### src/rtl/sprite_pkg.sv
// Shared types and widths for the sprite ROM arbiter.
package sprite_pkg;

    localparam int SPRITE_ADDR_W = 12;
    localparam int SPRITE_DATA_W = 4;

    typedef enum logic [1:0] {
        RUN    = 2'd0,
        DRAIN  = 2'd1,
        PAUSED = 2'd2
    } arb_state_t;

endpackage

### src/rtl/sprite_rom_arbiter_if.sv
// Requester, pause and ROM-side bundle of the sprite ROM arbiter.
interface sprite_rom_arbiter_if #(
    parameter int NUM_REQ = 4,
    parameter int ADDR_W  = 12,
    parameter int DATA_W  = 4,
    parameter int ID_W    = $clog2(NUM_REQ)
);
    // Handshake: a requester holds req[i] with a stable address until grant[i];
    // grant is combinational and the address is consumed in that same cycle.
    // rd_valid is a one-cycle strobe with no back-pressure.
    logic [NUM_REQ-1:0]        req;
    logic [NUM_REQ*ADDR_W-1:0] addr;
    logic [NUM_REQ-1:0]        grant;
    logic                      pause;
    logic                      idle;
    logic [ADDR_W-1:0]         rom_address;
    logic [DATA_W-1:0]         rom_q;
    logic                      rd_valid;
    logic [ID_W-1:0]           rd_id;
    logic [DATA_W-1:0]         rd_data;

    modport master (
        output req, addr, pause, rom_q,
        input  grant, idle, rom_address, rd_valid, rd_id, rd_data
    );

    modport slave (
        input  req, addr, pause, rom_q,
        output grant, idle, rom_address, rd_valid, rd_id, rd_data
    );

endinterface

### src/rtl/sprite_rom_arbiter_rr_select.sv
// Round-robin selector: first active request at or after ptr, wrapping.
module rr_select #(
    parameter int NUM_REQ = 4,
    parameter int ID_W    = $clog2(NUM_REQ)
) (
    input  logic [NUM_REQ-1:0] req,
    input  logic [ID_W-1:0]    ptr,
    output logic [NUM_REQ-1:0] grant,
    output logic [ID_W-1:0]    index
);
    logic            found;
    logic [ID_W:0]   sum;
    logic [ID_W-1:0] j;

    always_comb begin
        grant = '0;
        index = '0;
        found = 1'b0;
        sum   = '0;
        j     = '0;
        for (int i = 0; i < NUM_REQ; i++) begin
            sum = {1'b0, ptr} + (ID_W+1)'(i);
            if (sum >= (ID_W+1)'(NUM_REQ)) sum = sum - (ID_W+1)'(NUM_REQ);
            j = sum[ID_W-1:0];
            if (!found && req[j]) begin
                found    = 1'b1;
                grant[j] = 1'b1;
                index    = j;
            end
        end
    end

endmodule

### src/rtl/sprite_rom_arbiter.sv
// Round-robin arbiter sharing one sprite ROM between NUM_REQ fetchers.
// Optional perf counters are built when SPRITE_ROM_ARB_PERF_EN is defined.
module sprite_rom_arbiter
    import sprite_pkg::*;
#(
    parameter int NUM_REQ = 4,
    parameter int ADDR_W  = SPRITE_ADDR_W,
    parameter int DATA_W  = SPRITE_DATA_W,
    parameter int ROM_LAT = 1
) (
    input  logic                 vga_clk,
    input  logic                 reset_n,
    sprite_rom_arbiter_if.slave  bus,
    output arb_state_t           state
`ifdef SPRITE_ROM_ARB_PERF_EN
    ,
    output logic [NUM_REQ*16-1:0] perf_grant_cnt,
    output logic [15:0]           perf_stall_cnt
`endif
);
    localparam int ID_W = $clog2(NUM_REQ);

    logic [ID_W-1:0]    ptr;
    logic [ID_W-1:0]    sel_idx;
    logic [NUM_REQ-1:0] sel_grant;
    logic               grant_en;
    logic               grant_any;
    logic [ADDR_W-1:0]  addr_sel;
    logic               drain_done;
    logic               idle_r;
    logic [ADDR_W-1:0]  rom_address_r;
    logic [ROM_LAT:0]   pipe_v;
    logic [ID_W-1:0]    pipe_id [ROM_LAT+1];

    rr_select #(.NUM_REQ(NUM_REQ), .ID_W(ID_W)) u_rr_select (
        .req   (bus.req),
        .ptr   (ptr),
        .grant (sel_grant),
        .index (sel_idx)
    );

    assign grant_en  = (state == RUN) && !bus.pause;
    assign bus.grant = grant_en ? sel_grant : '0;
    assign grant_any = grant_en && (|sel_grant);

    always_comb begin
        addr_sel = '0;
        for (int k = 0; k < NUM_REQ; k++) begin
            if (sel_grant[k]) addr_sel = bus.addr[ADDR_W*k +: ADDR_W];
        end
    end

    // The last stage retires this edge, so draining is done once the earlier stages are empty.
    assign drain_done = ~|pipe_v[ROM_LAT-1:0];

    always_ff @(posedge vga_clk or negedge reset_n) begin
        if (!reset_n) begin
            state         <= RUN;
            idle_r        <= 1'b0;
            ptr           <= '0;
            rom_address_r <= '0;
            pipe_v        <= '0;
            for (int s = 0; s <= ROM_LAT; s++) pipe_id[s] <= '0;
        end else begin
            case (state)
                RUN: begin
                    if (bus.pause) state <= DRAIN;
                end
                DRAIN: begin
                    if (!bus.pause) begin
                        state <= RUN;
                    end else if (drain_done) begin
                        state  <= PAUSED;
                        idle_r <= 1'b1;
                    end
                end
                PAUSED: begin
                    if (!bus.pause) begin
                        state  <= RUN;
                        idle_r <= 1'b0;
                    end
                end
                default: begin
                    state  <= RUN;
                    idle_r <= 1'b0;
                end
            endcase
            if (grant_any) begin
                ptr           <= (sel_idx == ID_W'(NUM_REQ-1)) ? '0 : sel_idx + 1'b1;
                rom_address_r <= addr_sel;
            end
            pipe_v     <= {pipe_v[ROM_LAT-1:0], grant_any};
            pipe_id[0] <= sel_idx;
            for (int s = 1; s <= ROM_LAT; s++) pipe_id[s] <= pipe_id[s-1];
        end
    end

    assign bus.idle        = idle_r;
    assign bus.rom_address = rom_address_r;
    assign bus.rd_valid    = pipe_v[ROM_LAT];
    assign bus.rd_id       = pipe_id[ROM_LAT];
    assign bus.rd_data     = pipe_v[ROM_LAT] ? bus.rom_q : '0;

`ifdef SPRITE_ROM_ARB_PERF_EN
    always_ff @(posedge vga_clk or negedge reset_n) begin
        if (!reset_n) begin
            perf_grant_cnt <= '0;
            perf_stall_cnt <= '0;
        end else begin
            for (int k = 0; k < NUM_REQ; k++) begin
                if (bus.grant[k] && perf_grant_cnt[16*k +: 16] != 16'hFFFF)
                    perf_grant_cnt[16*k +: 16] <= perf_grant_cnt[16*k +: 16] + 16'd1;
            end
            if ((|bus.req) && !bus.pause && !grant_any && perf_stall_cnt != 16'hFFFF)
                perf_stall_cnt <= perf_stall_cnt + 16'd1;
        end
    end
`endif

endmodule

### src/flat_wrapper.sv
// flat-port wrapper written by rule: the top's interface ports become plain ports
module sprite_rom_arbiter_flat import sprite_pkg::*;
#(
    parameter int NUM_REQ = 4,
    parameter int ADDR_W  = SPRITE_ADDR_W,
    parameter int DATA_W  = SPRITE_DATA_W,
    parameter int ROM_LAT = 1
)
  (vga_clk, reset_n, state, bus_req, bus_addr, bus_pause, bus_rom_q, bus_grant, bus_idle, bus_rom_address, bus_rd_valid, bus_rd_id, bus_rd_data);
  sprite_rom_arbiter_if #(.NUM_REQ(NUM_REQ), .ADDR_W(ADDR_W), .DATA_W(DATA_W)) bus_i ();
  input  logic vga_clk;
  input  logic reset_n;
  output arb_state_t state;
  input wire logic [$bits(bus_i.req)-1:0] bus_req;
  input wire logic [$bits(bus_i.addr)-1:0] bus_addr;
  input wire logic [$bits(bus_i.pause)-1:0] bus_pause;
  input wire logic [$bits(bus_i.rom_q)-1:0] bus_rom_q;
  output wire logic [$bits(bus_i.grant)-1:0] bus_grant;
  output wire logic [$bits(bus_i.idle)-1:0] bus_idle;
  output wire logic [$bits(bus_i.rom_address)-1:0] bus_rom_address;
  output wire logic [$bits(bus_i.rd_valid)-1:0] bus_rd_valid;
  output wire logic [$bits(bus_i.rd_id)-1:0] bus_rd_id;
  output wire logic [$bits(bus_i.rd_data)-1:0] bus_rd_data;
  assign bus_i.req = bus_req;
  assign bus_i.addr = bus_addr;
  assign bus_i.pause = bus_pause;
  assign bus_i.rom_q = bus_rom_q;
  assign bus_grant = bus_i.grant;
  assign bus_idle = bus_i.idle;
  assign bus_rom_address = bus_i.rom_address;
  assign bus_rd_valid = bus_i.rd_valid;
  assign bus_rd_id = bus_i.rd_id;
  assign bus_rd_data = bus_i.rd_data;
  sprite_rom_arbiter #(.NUM_REQ(NUM_REQ), .ADDR_W(ADDR_W), .DATA_W(DATA_W), .ROM_LAT(ROM_LAT)) u_core (.vga_clk(vga_clk), .reset_n(reset_n), .bus(bus_i), .state(state));
endmodule
### config.mk
export PLATFORM = asap7
export DESIGN_NAME = sprite_rom_arbiter_flat
export DESIGN_NICKNAME = d
export VERILOG_FILES = /design/src/rtl/sprite_pkg.sv /design/src/rtl/sprite_rom_arbiter_if.sv /design/src/rtl/sprite_rom_arbiter_rr_select.sv /design/src/rtl/sprite_rom_arbiter.sv /design/src/flat_wrapper.sv
export SDC_FILE = /design/constraint.sdc
export NUM_CORES = 1
export LEC_CHECK = 0
export BUFFER_PORTS_ARGS = -buffer_cell BUFx4_ASAP7_75t_R
export CORE_MARGIN = 1.2
export CORE_UTILIZATION = 45
export CORNER = TC
export CTS_BUF_LIST = BUFx4_ASAP7_75t_R
export CTS_CLUSTER_DIAMETER = 25
export DETAILED_ROUTE_END_ITERATION = 10
export PLACE_DENSITY = 0.78
export SYNTH_ARGS = -nofsm -noshare
export SYNTH_HDL_FRONTEND = slang
export SYNTH_SLANG_ARGS = --single-unit
### constraint.sdc
# times in ps, capacitances in fF
create_clock -name vga_clk -period 380 [get_ports vga_clk]
set_input_delay 38 -clock vga_clk [delete_from_list [all_inputs] [get_ports vga_clk]]
set_output_delay 38 -clock vga_clk [all_outputs]
set_load 2 [all_outputs]
==> results.txt, run 1 <==
- The floorplan step defined a core boundary enclosing 47.02 um2.
* CTS root buffer: BUFx4_ASAP7_75t_R
* Detailed placer's ending HPWL: 437.7 um
- Total power for the finished layout comes to 0.4142 mW.
- NumNets Final: 328
- M2 wire length: 186 um
* Layout overhead on the synthesized area: 48.98%
- Run status: completed
- Setup violations remaining at the end of the flow were counted as 0.
* Count of yosys warnings during synthesis: 1
- Dividing total power by cell area gives a power density of 12,540 nW/um2.
- TritonCTS built the clock tree.
- Synthesis produced a netlist whose cell count is 162.
* Total count of max-transition violations in the final report: 0
- Timing analysis after detailed placement gives a worst setup slack of 46.95 ps.
- Crit end category: output port
- Post-layout min period: 351.7 ps
- In the finished design, the share of the clock period the worst path needs comes to 92.55%.
- Commonest non-fill, non-tap cell in the layout: BUFx4_ASAP7_75t_R
- Most frequent cells in the layout: BUFx4_ASAP7_75t_R, INVx1_ASAP7_75t_R, DFFASRHQNx1_ASAP7_75t_R, TIEHIx1_ASAP7_75t_R, AND2x2_ASAP7_75t_R
- The number of gates resized after CTS was 0.
- After Yosys synthesis, XOR and XNOR cells account for 0% of the synthesized area.
- Max rail drop VDD: 3073 uV
- Main combinational cell family by area after synthesis: compound AO/OA/AOI/OAI gates
* Hold Vio Cnt, Final: 0
* Simple-Gate Fraction of Synth Area: 12.10%
* Routed vias: 1,912
- For the final database, setup skew stands at 2.332 ps.
- In the routed design, unresolved DRC markers number 0.
* Class of the tightest hold or removal check: in2async
- The first global-routing pass estimated 843 um of wire.
- The die is 9.420 um wide.
- Clock-pin slew was measured on the worst setup and hold paths at 26 ps.
- The mapped netlist covers 22.18 um2.
- The synthesized design spends more area on one cell type than any other, namely DFFASRHQNx1_ASAP7_75t_R.
- ANT cells: 0
- Vias in the first global route: 1,784
- Routed vias/inst: 6.013
- Top cells by area in the synthesized netlist: DFFASRHQNx1_ASAP7_75t_R, AOI221x1_ASAP7_75t_R, OA211x2_ASAP7_75t_R
- Data on the critical path arrives at its endpoint at 314 ps.
* Count of H-tree levels built during CTS: 1
- Setup WS post-layout: 28.33 ps
* M4 routed WL: 50 um
* Critical path start-end classification: reg2out
* Sinks on the clock net: 23
- For this run, the total global-route usage over all layers was measured as 7.428%.
- The first TritonRoute pass finished after 2 iterations.
- Die Footprint: 88.74 um2
* WL final: 525 um
* Number of synthesized register bits: 23
* Mean instance size in the synthesized netlist: 0.1369 um2
- # rows: 25
* Leak Pwr: 25.29 nW
- Distinct cell type count after synthesis: 26
- Hold timing on the final database bottoms out at a slack of 1.066 ps.
* # Max-Cap Violations: 0
- Of the cells placed in the final design, the portion with a size suffix greater than 1 is 50.75%.
* Total length of routed M3 wires: 227 um
* I/O pin total: 85
- GPL Wtd Cong: 0.5170
- Dividing the detail-routed wire length by the instance count gives 1.651 um.
- Sequential elements use 39.32% of the synthesized area.
- The worst setup path is launched from a flip-flop.
- Summing the areas of all compound-gate instances in the mapped netlist gives 35.31% of the synthesized area.
- Worst-margin pin slew: 125.8 ps
- The worst pin sits at a relative slew slack of 60.69%.
- Critical path fanouts, max: 13
- For the worst-skew pair, the clock arrives at the later sink with an insertion delay of 54 ps.
- Setup repair after global routing missed its margin: false
- For this run, the number of standard cells in the final layout without fillers is 318.
* Largest net degree at the start of global routing: 24
- Violation count after the first detailed-routing iteration: 55
* Instance count after placement with tap cells included: 311
- Overflow left after global routing: 0
- Starting density of the core: 47.16%
- Final-layout setup total negative slack: 0 ps
- Residual antenna-violating net count after detailed routing: 0
- After synthesis, the largest area contributor takes up 39.32% of total cell area.
* Critical Path RT: 342 ps
- From bottom edge to top edge, the die measures 9.420 um.
- The synthesized netlist devotes 0% of its cell area to adder and majority cells.
* Count of buffers from port buffering: 84
- In this run, CTS created clock tree buffers numbering 3.
- Maximum clock path buffer count: 2
- Based on the critical path, the design can be clocked at up to 2844 MHz.
==> Yosys cell counts <==
| master | instances |
|---|---|
| INVx1_ASAP7_75t_R | 38 |
| DFFASRHQNx1_ASAP7_75t_R | 23 |
| AND2x2_ASAP7_75t_R | 19 |
| OA211x2_ASAP7_75t_R | 15 |
| AOI21x1_ASAP7_75t_R | 13 |
| AOI221x1_ASAP7_75t_R | 12 |
| BUFx2_ASAP7_75t_R | 7 |
| AO21x1_ASAP7_75t_R | 5 |
| AND3x1_ASAP7_75t_R | 4 |
| AO221x1_ASAP7_75t_R | 3 |
| AOI211x1_ASAP7_75t_R | 3 |
| NAND2x1_ASAP7_75t_R | 3 |
| INVx2_ASAP7_75t_R | 2 |
| OA21x2_ASAP7_75t_R | 2 |
| OR3x1_ASAP7_75t_R | 2 |
| AO21x2_ASAP7_75t_R | 1 |
| AO32x1_ASAP7_75t_R | 1 |
| AOI22x1_ASAP7_75t_R | 1 |
| BUFx12f_ASAP7_75t_R | 1 |
| BUFx4f_ASAP7_75t_R | 1 |
| BUFx6f_ASAP7_75t_R | 1 |
| INVx4_ASAP7_75t_R | 1 |
| NAND2x2_ASAP7_75t_R | 1 |
| NOR2x1_ASAP7_75t_R | 1 |
| OA22x2_ASAP7_75t_R | 1 |
| TIEHIx1_ASAP7_75t_R | 1 |
==> state kept, by name (all words and copies together), names as in the netlist <==
register,flops
u_core.pipe_v,2
u_core.pipe_id,2
u_core.ptr,2
u_core.bus.rom_address,12
u_core.bus.idle,1
u_core.bus.rd_id,2
u_core.state,2
==> path summary, 6_finish.rpt <==
check	slack [ps]	startpoint	cells past startpoint	to
min	1	reset_n	2	u_core.bus.rom_address[9]$_DFFE_PN0P_
max in group asynchronous	358	reset_n	2	u_core.bus.rom_address[3]$_DFFE_PN0P_
min in group vga_clk	11	bus_pause	2	u_core.state[1]$_DFFE_PN0P_
max reg2reg	47	u_core.ptr[1]$_DFFE_PN0P_	8	u_core.ptr[1]$_DFFE_PN0P_
max	28	u_core.ptr[1]$_DFFE_PN0P_	6	bus_grant[0]
min reg2reg	46	u_core.pipe_id[2]$_DFF_PN0_	1	u_core.bus.rd_id[0]$_DFF_PN0_
==> power breakdown <==
part | switching, mW | internal [mW] | total (mW)
combinational | 0.110 | 0.122 | 0.231
clock | 0.0235 | 0.0157 | 0.0392
sequential | 0.0260 | 0.118 | 0.144
==> kinds of logic after synthesis <==
family,Yosys count
AO/OA/AOI/OAI,57
other,1
buffers and inverters,51
flip-flops,23
AND/OR/NAND/NOR,30
==> routing by layer <==
metal | part of all wire (%) | track usage (%) | up-vias
M1 | - | - | 737
M5 | 11 | 5.202 | 2
M3 | 43 | 13.27 | 136
M6 | 0 | 0 | 0
M7 | 0 | 0 | -
M2 | 35 | 16.15 | 977
M4 | 9.5 | 1.991 | 60
==> worst max-delay path, cell delays in order, from the launching register on <==
cell,delay (ps)
DFFASRHQNx1_ASAP7_75t_R,83
AO21x1_ASAP7_75t_R,30
OA211x2_ASAP7_75t_R,37
AOI211x1_ASAP7_75t_R,18
BUFx3_ASAP7_75t_R,37
AND2x2_ASAP7_75t_R,28
BUFx4_ASAP7_75t_R,25
==> through the flow <==
| stage | util (%) | instance area (um2) |
|---|---|---|
| 2_1_floorplan | - | 23.14 |
| 3_3_place_gp | 68.90 | 32.40 |
| 3_5_place_dp | 68.90 | 32.40 |
| 4_1_cts | 69.89 | 32.86 |
| 5_1_grt | 70.26 | 33.04 |
| 6_report | 70.26 | 33.04 |
==> final cells by class <==
class	count	area (um2)
Timing Repair Buffer	90	9.083
Tie cell	23	1.006
Inverter	41	1.866
Clock buffer	3	0.3062
Fill cell	276	13.98
Clock inverter	1	0.08748
Tap cell	50	1.458
Multi-Input combinational cell	87	10.51
Sequential cell	23	8.719
==> timing repair <==
| item | in CTS | in global routing |
|---|---|---|
| setup buffers | 0 | 2 |
| hold buffers | 1 | 0 |
| endpoints found under the hold margin | 23 | 0 |
| endpoints found under the setup margin | 0 | 1 |
Note: power is estimated with default switching activity, not from simulation.
==> inputs of run 2 (changes only) <==
Settings changed: CELL_PAD_IN_SITES_DETAIL_PLACEMENT from default to 1, CELL_PAD_IN_SITES_GLOBAL_PLACEMENT from default to 2, CORE_UTILIZATION 45 to 29, PLACE_DENSITY 0.78 to default, PLACE_DENSITY_LB_ADDON from default to 0.1.
==> run 2 against run 1 <==
Against the previous run:
- core utilization down 24 points
- combinational power about the same
- sequential cell count stayed put
- worst hold slack better by 1.4 ps
- clock power down 5%
- sequential power hardly changed
- cell area is 0.97% higher
- largest cell class unchanged
==> results.txt, run 2 (synthesized netlist as in run 1, its figures left out) <==
* Largest net degree at the start of global routing: 24
- After clock tree synthesis, the repair step resized 0 gates.
* Most frequent cells in the layout: BUFx4_ASAP7_75t_R, INVx1_ASAP7_75t_R, DFFASRHQNx1_ASAP7_75t_R, TIEHIx1_ASAP7_75t_R, AND2x2_ASAP7_75t_R
- Clock tree from TritonCTS: done
- Commonest non-fill, non-tap cell in the layout: BUFx4_ASAP7_75t_R
- In this run the static leakage power is 25.27 nW.
- Summed over all nets, wire length on M3 after detailed routing comes to 258 um.
* Fraction of final layout cells sized beyond drive strength 1: 50.75%
- Overflow left after global routing: 0
- Together, buffers and inverters on the worst path number 2.
* Final-layout setup total negative slack: 0 ps
- Setup repair after global routing missed its margin: false
- Summing over every cut layer, the via total after detailed routing is 1,898.
- STA classifies the critical path endpoint as an output port.
- WL final: 607 um
- At the worst endpoint, the arrival time is 319 ps.
* Total count of max-transition violations in the final report: 0
- The cell family contributing the most delay on the critical path is compound AO/OA/AOI/OAI gates.
- Wire length per cell after detailed routing: 1.839 um
- The first global-routing pass estimated 967 um of wire.
- Total GRT Usage: 6.108%
* Maximum clock path buffer count: 2
* Highest metal used: M5
- Post-layout min period: 356.6 ps
- From bottom edge to top edge, the die measures 11.14 um.
* Residual antenna-violating net count after detailed routing: 0
- Clock transition time at the flip-flop clock pins of the worst setup and hold paths: 25 ps
- Before antenna repair, the detailed router went through 3 iterations.
- Class of the tightest hold or removal check: in2async
* Library cell contributing the largest single delay on the critical path: DFFASRHQNx1_ASAP7_75t_R
- Crit. path cell count: 6
- Category of the worst setup path launch point: flip-flop
- Layout overhead on the synthesized area: 50.43%
- The clock reaches the later pin of the worst-skew pair after 53 ps.
* Worst reg-to-reg path cell count: 8
- Pwr per Cell Area: 12,340 nW/um2
- Counting every sink on the clock net gives 23.
- At the worst endpoint, the required time is 342 ps.
* Critical path start-end classification: reg2out
* ANT cells: 0
- The floorplan has 31 rows.
- Clock tree synthesis selected as its root buffer the cell BUFx4_ASAP7_75t_R.
* I/O pin total: 85
* DRC errors left: 0
* Number of endpoints failing setup at the final stage: 0
* Width of the chip: 11.14 um
- Max rail drop VDD: 2373 uV
* Flip-flop count of the largest register after layout: 12
* Starting density of the core: 30.47%
- Post-route core utilization: 45.84%
- In this run, the number of DRC markers left after iteration 0 of detailed routing was 28.
* Die Footprint: 124.2 um2
* Max Fclk: 2804 MHz
- Critical path cell sequence: AO21x1 -> OA211x2 -> AOI211x1 -> BUFx3 -> AND2x2 -> BUFx4
- At the end of routability-driven placement, the weighted congestion stood at 0.5258.
* Hold Vio Cnt, Final: 0
- Number of buffers created by CTS: 3
- The via count of the first global-routing pass was 1,937.
* # Max-Cap Violations: 0
- Hold is met by 2.493 ps.
* Worst rel slew slack: 69.66%
- Routed vias/inst: 5.752
* M4 routed WL: 71 um
- After filler insertion, the fill cell instance count of the layout stands at 500.
* Final Cycle Share: 93.84%
- Run status: completed
* Worst-margin pin slew: 97.09 ps
* Area inside the core boundary: 72.77 um2
- Worst clock skew on the final layout: 2.667 ps
* Count of H-tree levels built during CTS: 1
- At the end of the flow, the number of nets in the layout was 328.
* Worst path max stage delay: 85 ps
* Detailed placer's ending HPWL: 498.7 um
* Count of buffers from port buffering: 84
- In this run the worst path has a maximum fanout of 13.
* M2 wire length: 238 um
## run 2: changes by cell type in the layout (fill, tap and decap cells not counted)
| cell | previous run | this run |
|---|---|---|
| INVx4_ASAP7_75t_R | 2 | 1 |
| INVx2_ASAP7_75t_R | 2 | 3 |
## run 2: cell type report
cell class              instances  area (um2)  share of cell area [%]
flip-flops and latches         23       8.719                   26.14
inverters                      41       1.866                   5.594
repair buffers                 90       9.083                   27.23
clock buffers                   3      0.3062                  0.9178
multi-input cells              87       10.51                   31.51
tie cells                      23       1.006                   3.016
clock inverters                 1     0.05832                  0.1748
well taps                      62       1.808                   5.420
## run 2: report_power, final
| part | switching (mW) | internal (mW) |
|---|---|---|
| sequential | 0.0262 | 0.118 |
| clock | 0.0221 | 0.0151 |
| combinational | 0.110 | 0.121 |
| total | 0.158 | 0.254 |
## run 2: layer usage
| metal | vias up | global-route usage, % |
|---|---|---|
| M7 | - | 0 |
| M6 | 0 | 0 |
| M5 | 0 | 2.388 |
| M4 | 41 | 3.184 |
| M3 | 117 | 11.30 |
| M2 | 1003 | 13.11 |
| M1 | 737 | - |
## run 2: path summary, 6_finish.rpt
| check | start | to | slack (ps) |
|---|---|---|---|
| worst max-delay path | u_core.ptr[1]$_DFFE_PN0P_ | bus_grant[0] | 23 |
| worst min-delay path | reset_n | u_core.bus.rom_address[10]$_DFFE_PN0P_ | 2 |
| worst max register to register | u_core.ptr[1]$_DFFE_PN0P_ | u_core.ptr[1]$_DFFE_PN0P_ | 45 |
| worst min register to register | u_core.pipe_id[2]$_DFF_PN0_ | u_core.bus.rd_id[0]$_DFF_PN0_ | 47 |
| max in group asynchronous | reset_n | u_core.ptr[1]$_DFFE_PN0P_ | 356 |
| min in group vga_clk | bus_pause | u_core.state[1]$_DFFE_PN0P_ | 12 |
## run 2: stage by stage
step           cells  total power [mW]  cell area [um2]  setup WS (ps)
6_report         330            0.4117            33.36          23.40
5_1_grt          330            0.4322            33.36          10.82
4_1_cts          329            0.4148            33.27          6.010
3_5_place_dp     324            0.3779            32.83          43.01
3_3_place_gp     324            0.3774            32.83          43.25
2_1_floorplan    184            0.3022            23.14          50.69
## run 2: what timing repair did
action | CTS | global route
hold endpoints to repair | 23 | 0
hold buffers | 1 | 0
endpoints found under the setup margin | 0 | 1
setup buffers | 0 | 1
==> inputs of run 3 (changes only) <==
Settings changed: REMOVE_ABC_BUFFERS from default to 1.
==> run 3 against run 2 <==
Against the previous run:
- maximum frequency is 0.87% higher
- largest cell class unchanged
- critical path depth stayed put
- global-route usage is 0.062 points higher
- largest power group unchanged
- clock power is 1% higher
- core utilization is 0.20 points higher
- die area stayed put
- sequential share of layout area is 0.11 points lower
- register-to-register slack hardly changed
- non-clock buffer count is 1 higher
==> results.txt, run 3 (synthesized netlist as in run 1, its figures left out) <==
- Total GRT Usage: 6.170%
- Global-route wire length before repair: 970 um
- Area inside the core boundary: 72.77 um2
- Once the floorplan was initialized, standard cells occupied 30.47% of the core.
- Library cell contributing the largest single delay on the critical path: DFFASRHQNx1_ASAP7_75t_R
- Worst-margin pin slew: 97.68 ps
- Total count of max-transition violations in the final report: 0
- Worst path max stage delay: 84 ps
- Flop-to-flop setup slack: 46 ps
* Crit end category: output port
* Count of H-tree levels built during CTS: 1
* GPL Wtd Cong: 0.5348
- Final hold analysis gives a worst-case slack of 3.864 ps.
- Setup repair after global routing left no endpoint under its margin.
* Filler Cells Inserted: 489
* Residual antenna-violating net count after detailed routing: 0
- Clock transition time at the flip-flop clock pins of the worst setup and hold paths: 27 ps
- Setup WS post-layout: 26.49 ps
* Overflow left after global routing: 0
* Number of endpoints failing setup at the final stage: 0
* Worst reg-to-reg path cell count: 8
* Clock tree from TritonCTS: done
- In this run, post-CTS repair resized a total of 0 instances.
* Worst-skew pair later-pin latency: 54 ps
* Sinks on the clock net: 23
- The worst setup path is of the reg2out kind.
- Row generation in the floorplan step produced 31 rows.
- Maximum clock path buffer count: 2
- Width of the chip: 11.14 um
- Entering global routing, the biggest net connects 24 pins.
- Critical path fanouts, max: 13
- Cells with a size suffix above 1 make up 50.93% of the layout.
* Number of buffers created by CTS: 3
* Post-route total power: 0.4164 mW
- Before antenna repair, the detailed router went through 2 iterations.
- The number of antenna diodes in the final layout is 0.
- The run finished with clean final reports.
- Worst slack after detailed placement: 44.01 ps
- The first routing iteration left 47 violations.
- Area post-placement: 32.83 um2
- Endpoint of the worst-slack reg-to-reg timing path: u_core.ptr[1]$_DFFE_PN0P_
- The total count of hold-check failures in the final report was 0.
* Count of buffers from port buffering: 84
- At the worst endpoint, the arrival time is 316 ps.
* I/O pin total: 85
- The critical path contains buffers and inverters numbering 2 combined.
- The worst setup path is launched from a flip-flop.
* Detailed placer's ending HPWL: 486.7 um
* Class of the tightest hold or removal check: in2async
- Dividing the detail-routed wire length by the instance count gives 1.867 um.
* Category of cells accounting for the largest share of critical-path delay: compound AO/OA/AOI/OAI gates
- Final Cycle Share: 93.03%
- The final layout contains 329 nets.
* Flip-flop count of the largest register after layout: 12
* Commonest non-fill, non-tap cell in the layout: BUFx4_ASAP7_75t_R
- Walking the worst path, the cells encountered are AO21x1 -> OA211x2 -> AOI211x1 -> BUFx3 -> AND2x2 -> BUFx4.
- At the worst endpoint, the required time is 342 ps.
- In this run the clock root is driven by a BUFx4_ASAP7_75t_R.
- For this block, the via count after detailed routing is 1,891.
- In this run the tightest slew margin relative to its limit is 69.47%.
- Between clock sinks in the finished design, the worst skew comes to 4.040 ps.
- Die boundary height: 11.14 um
* Die Footprint: 124.2 um2
- The worst register-to-register path begins at u_core.ptr[1]$_DFFE_PN0P_.
- Post-layout min period: 353.5 ps
* Layout overhead on the synthesized area: 51.09%
* Leak Pwr: 25.48 nW
- WL final: 618 um
* Vias in the first global route: 1,926
- Max rail drop VDD: 2399 uV
* Routed vias/inst: 5.713
- In the final timing run, aggregate negative setup slack is 0 ps.
* DRC errors left: 0
- Power spread over the standard cell area amounts to 12,430 nW/um2.
* Max Fclk: 2829 MHz
* Area of all placed cells without fillers: 33.50 um2
- The top cell types in the final layout, fill and taps aside, are BUFx4_ASAP7_75t_R, INVx1_ASAP7_75t_R, DFFASRHQNx1_ASAP7_75t_R, TIEHIx1_ASAP7_75t_R, AND2x2_ASAP7_75t_R.
- The tool flagged a number of max-cap violations equal to 0.
==> run 3: cell count changes in the layout (fill, tap and decap cells not counted) <==
cell                previous run  this run
BUFx6f_ASAP7_75t_R             0         1
==> run 3: timing repair <==
item                                    CTS  global route
hold buffers                              1             0
hold endpoints to repair                 23             0
setup buffers                             0             2
endpoints found under the setup margin    0             1
==> run 3: cell type report <==
| class | count | area, um2 | area share [%] |
|---|---|---|---|
| clock inverters | 1 | 0.05832 | 0.1741 |
| repair buffers | 91 | 9.229 | 27.55 |
| inverters | 41 | 1.866 | 5.570 |
| tie cells | 23 | 1.006 | 3.003 |
| well taps | 62 | 1.808 | 5.396 |
| flip-flops and latches | 23 | 8.719 | 26.02 |
| clock buffers | 3 | 0.3062 | 0.9138 |
| multi-input cells | 87 | 10.51 | 31.38 |
==> run 3: how the worst max path moves through the flow <==
stage | start | end | cells after the start
5_1_grt | u_core.ptr[0]$_DFFE_PN0P_ | bus_grant[0] | 7
3_3_place_gp | u_core.ptr[1]$_DFFE_PN0P_ | u_core.ptr[1]$_DFFE_PN0P_ | 8
2_1_floorplan | u_core.ptr[0]$_DFFE_PN0P_ | u_core.bus.rom_address[0]$_DFFE_PN0P_ | 7
6_report | u_core.ptr[1]$_DFFE_PN0P_ | bus_grant[0] | 6
3_5_place_dp | u_core.ptr[1]$_DFFE_PN0P_ | u_core.ptr[1]$_DFFE_PN0P_ | 8
4_1_cts | u_core.ptr[0]$_DFFE_PN0P_ | bus_grant[0] | 6
==> run 3: routing by layer <==
layer | routed length [um] | GRT usage [%] | up-vias
M1 | - | - | 739
M2 | 261 | 14.60 | 997
M3 | 249 | 10.68 | 105
M4 | 51 | 1.852 | 50
M5 | 56 | 3.263 | 0
M6 | 0 | 0 | 0
M7 | 0 | 0 | -
==> run 3: where the power goes <==
group,switching [mW],internal [mW]
clock network,0.0225,0.0151
logic,0.113,0.124
registers,0.0237,0.118
==> run 3: per-stage QoR <==
step           instances  utilization, %
2_1_floorplan        174               -
3_3_place_gp         324           45.12
3_5_place_dp         324           45.12
4_1_cts              329           45.72
5_1_grt              331           46.04
6_report             331           46.04
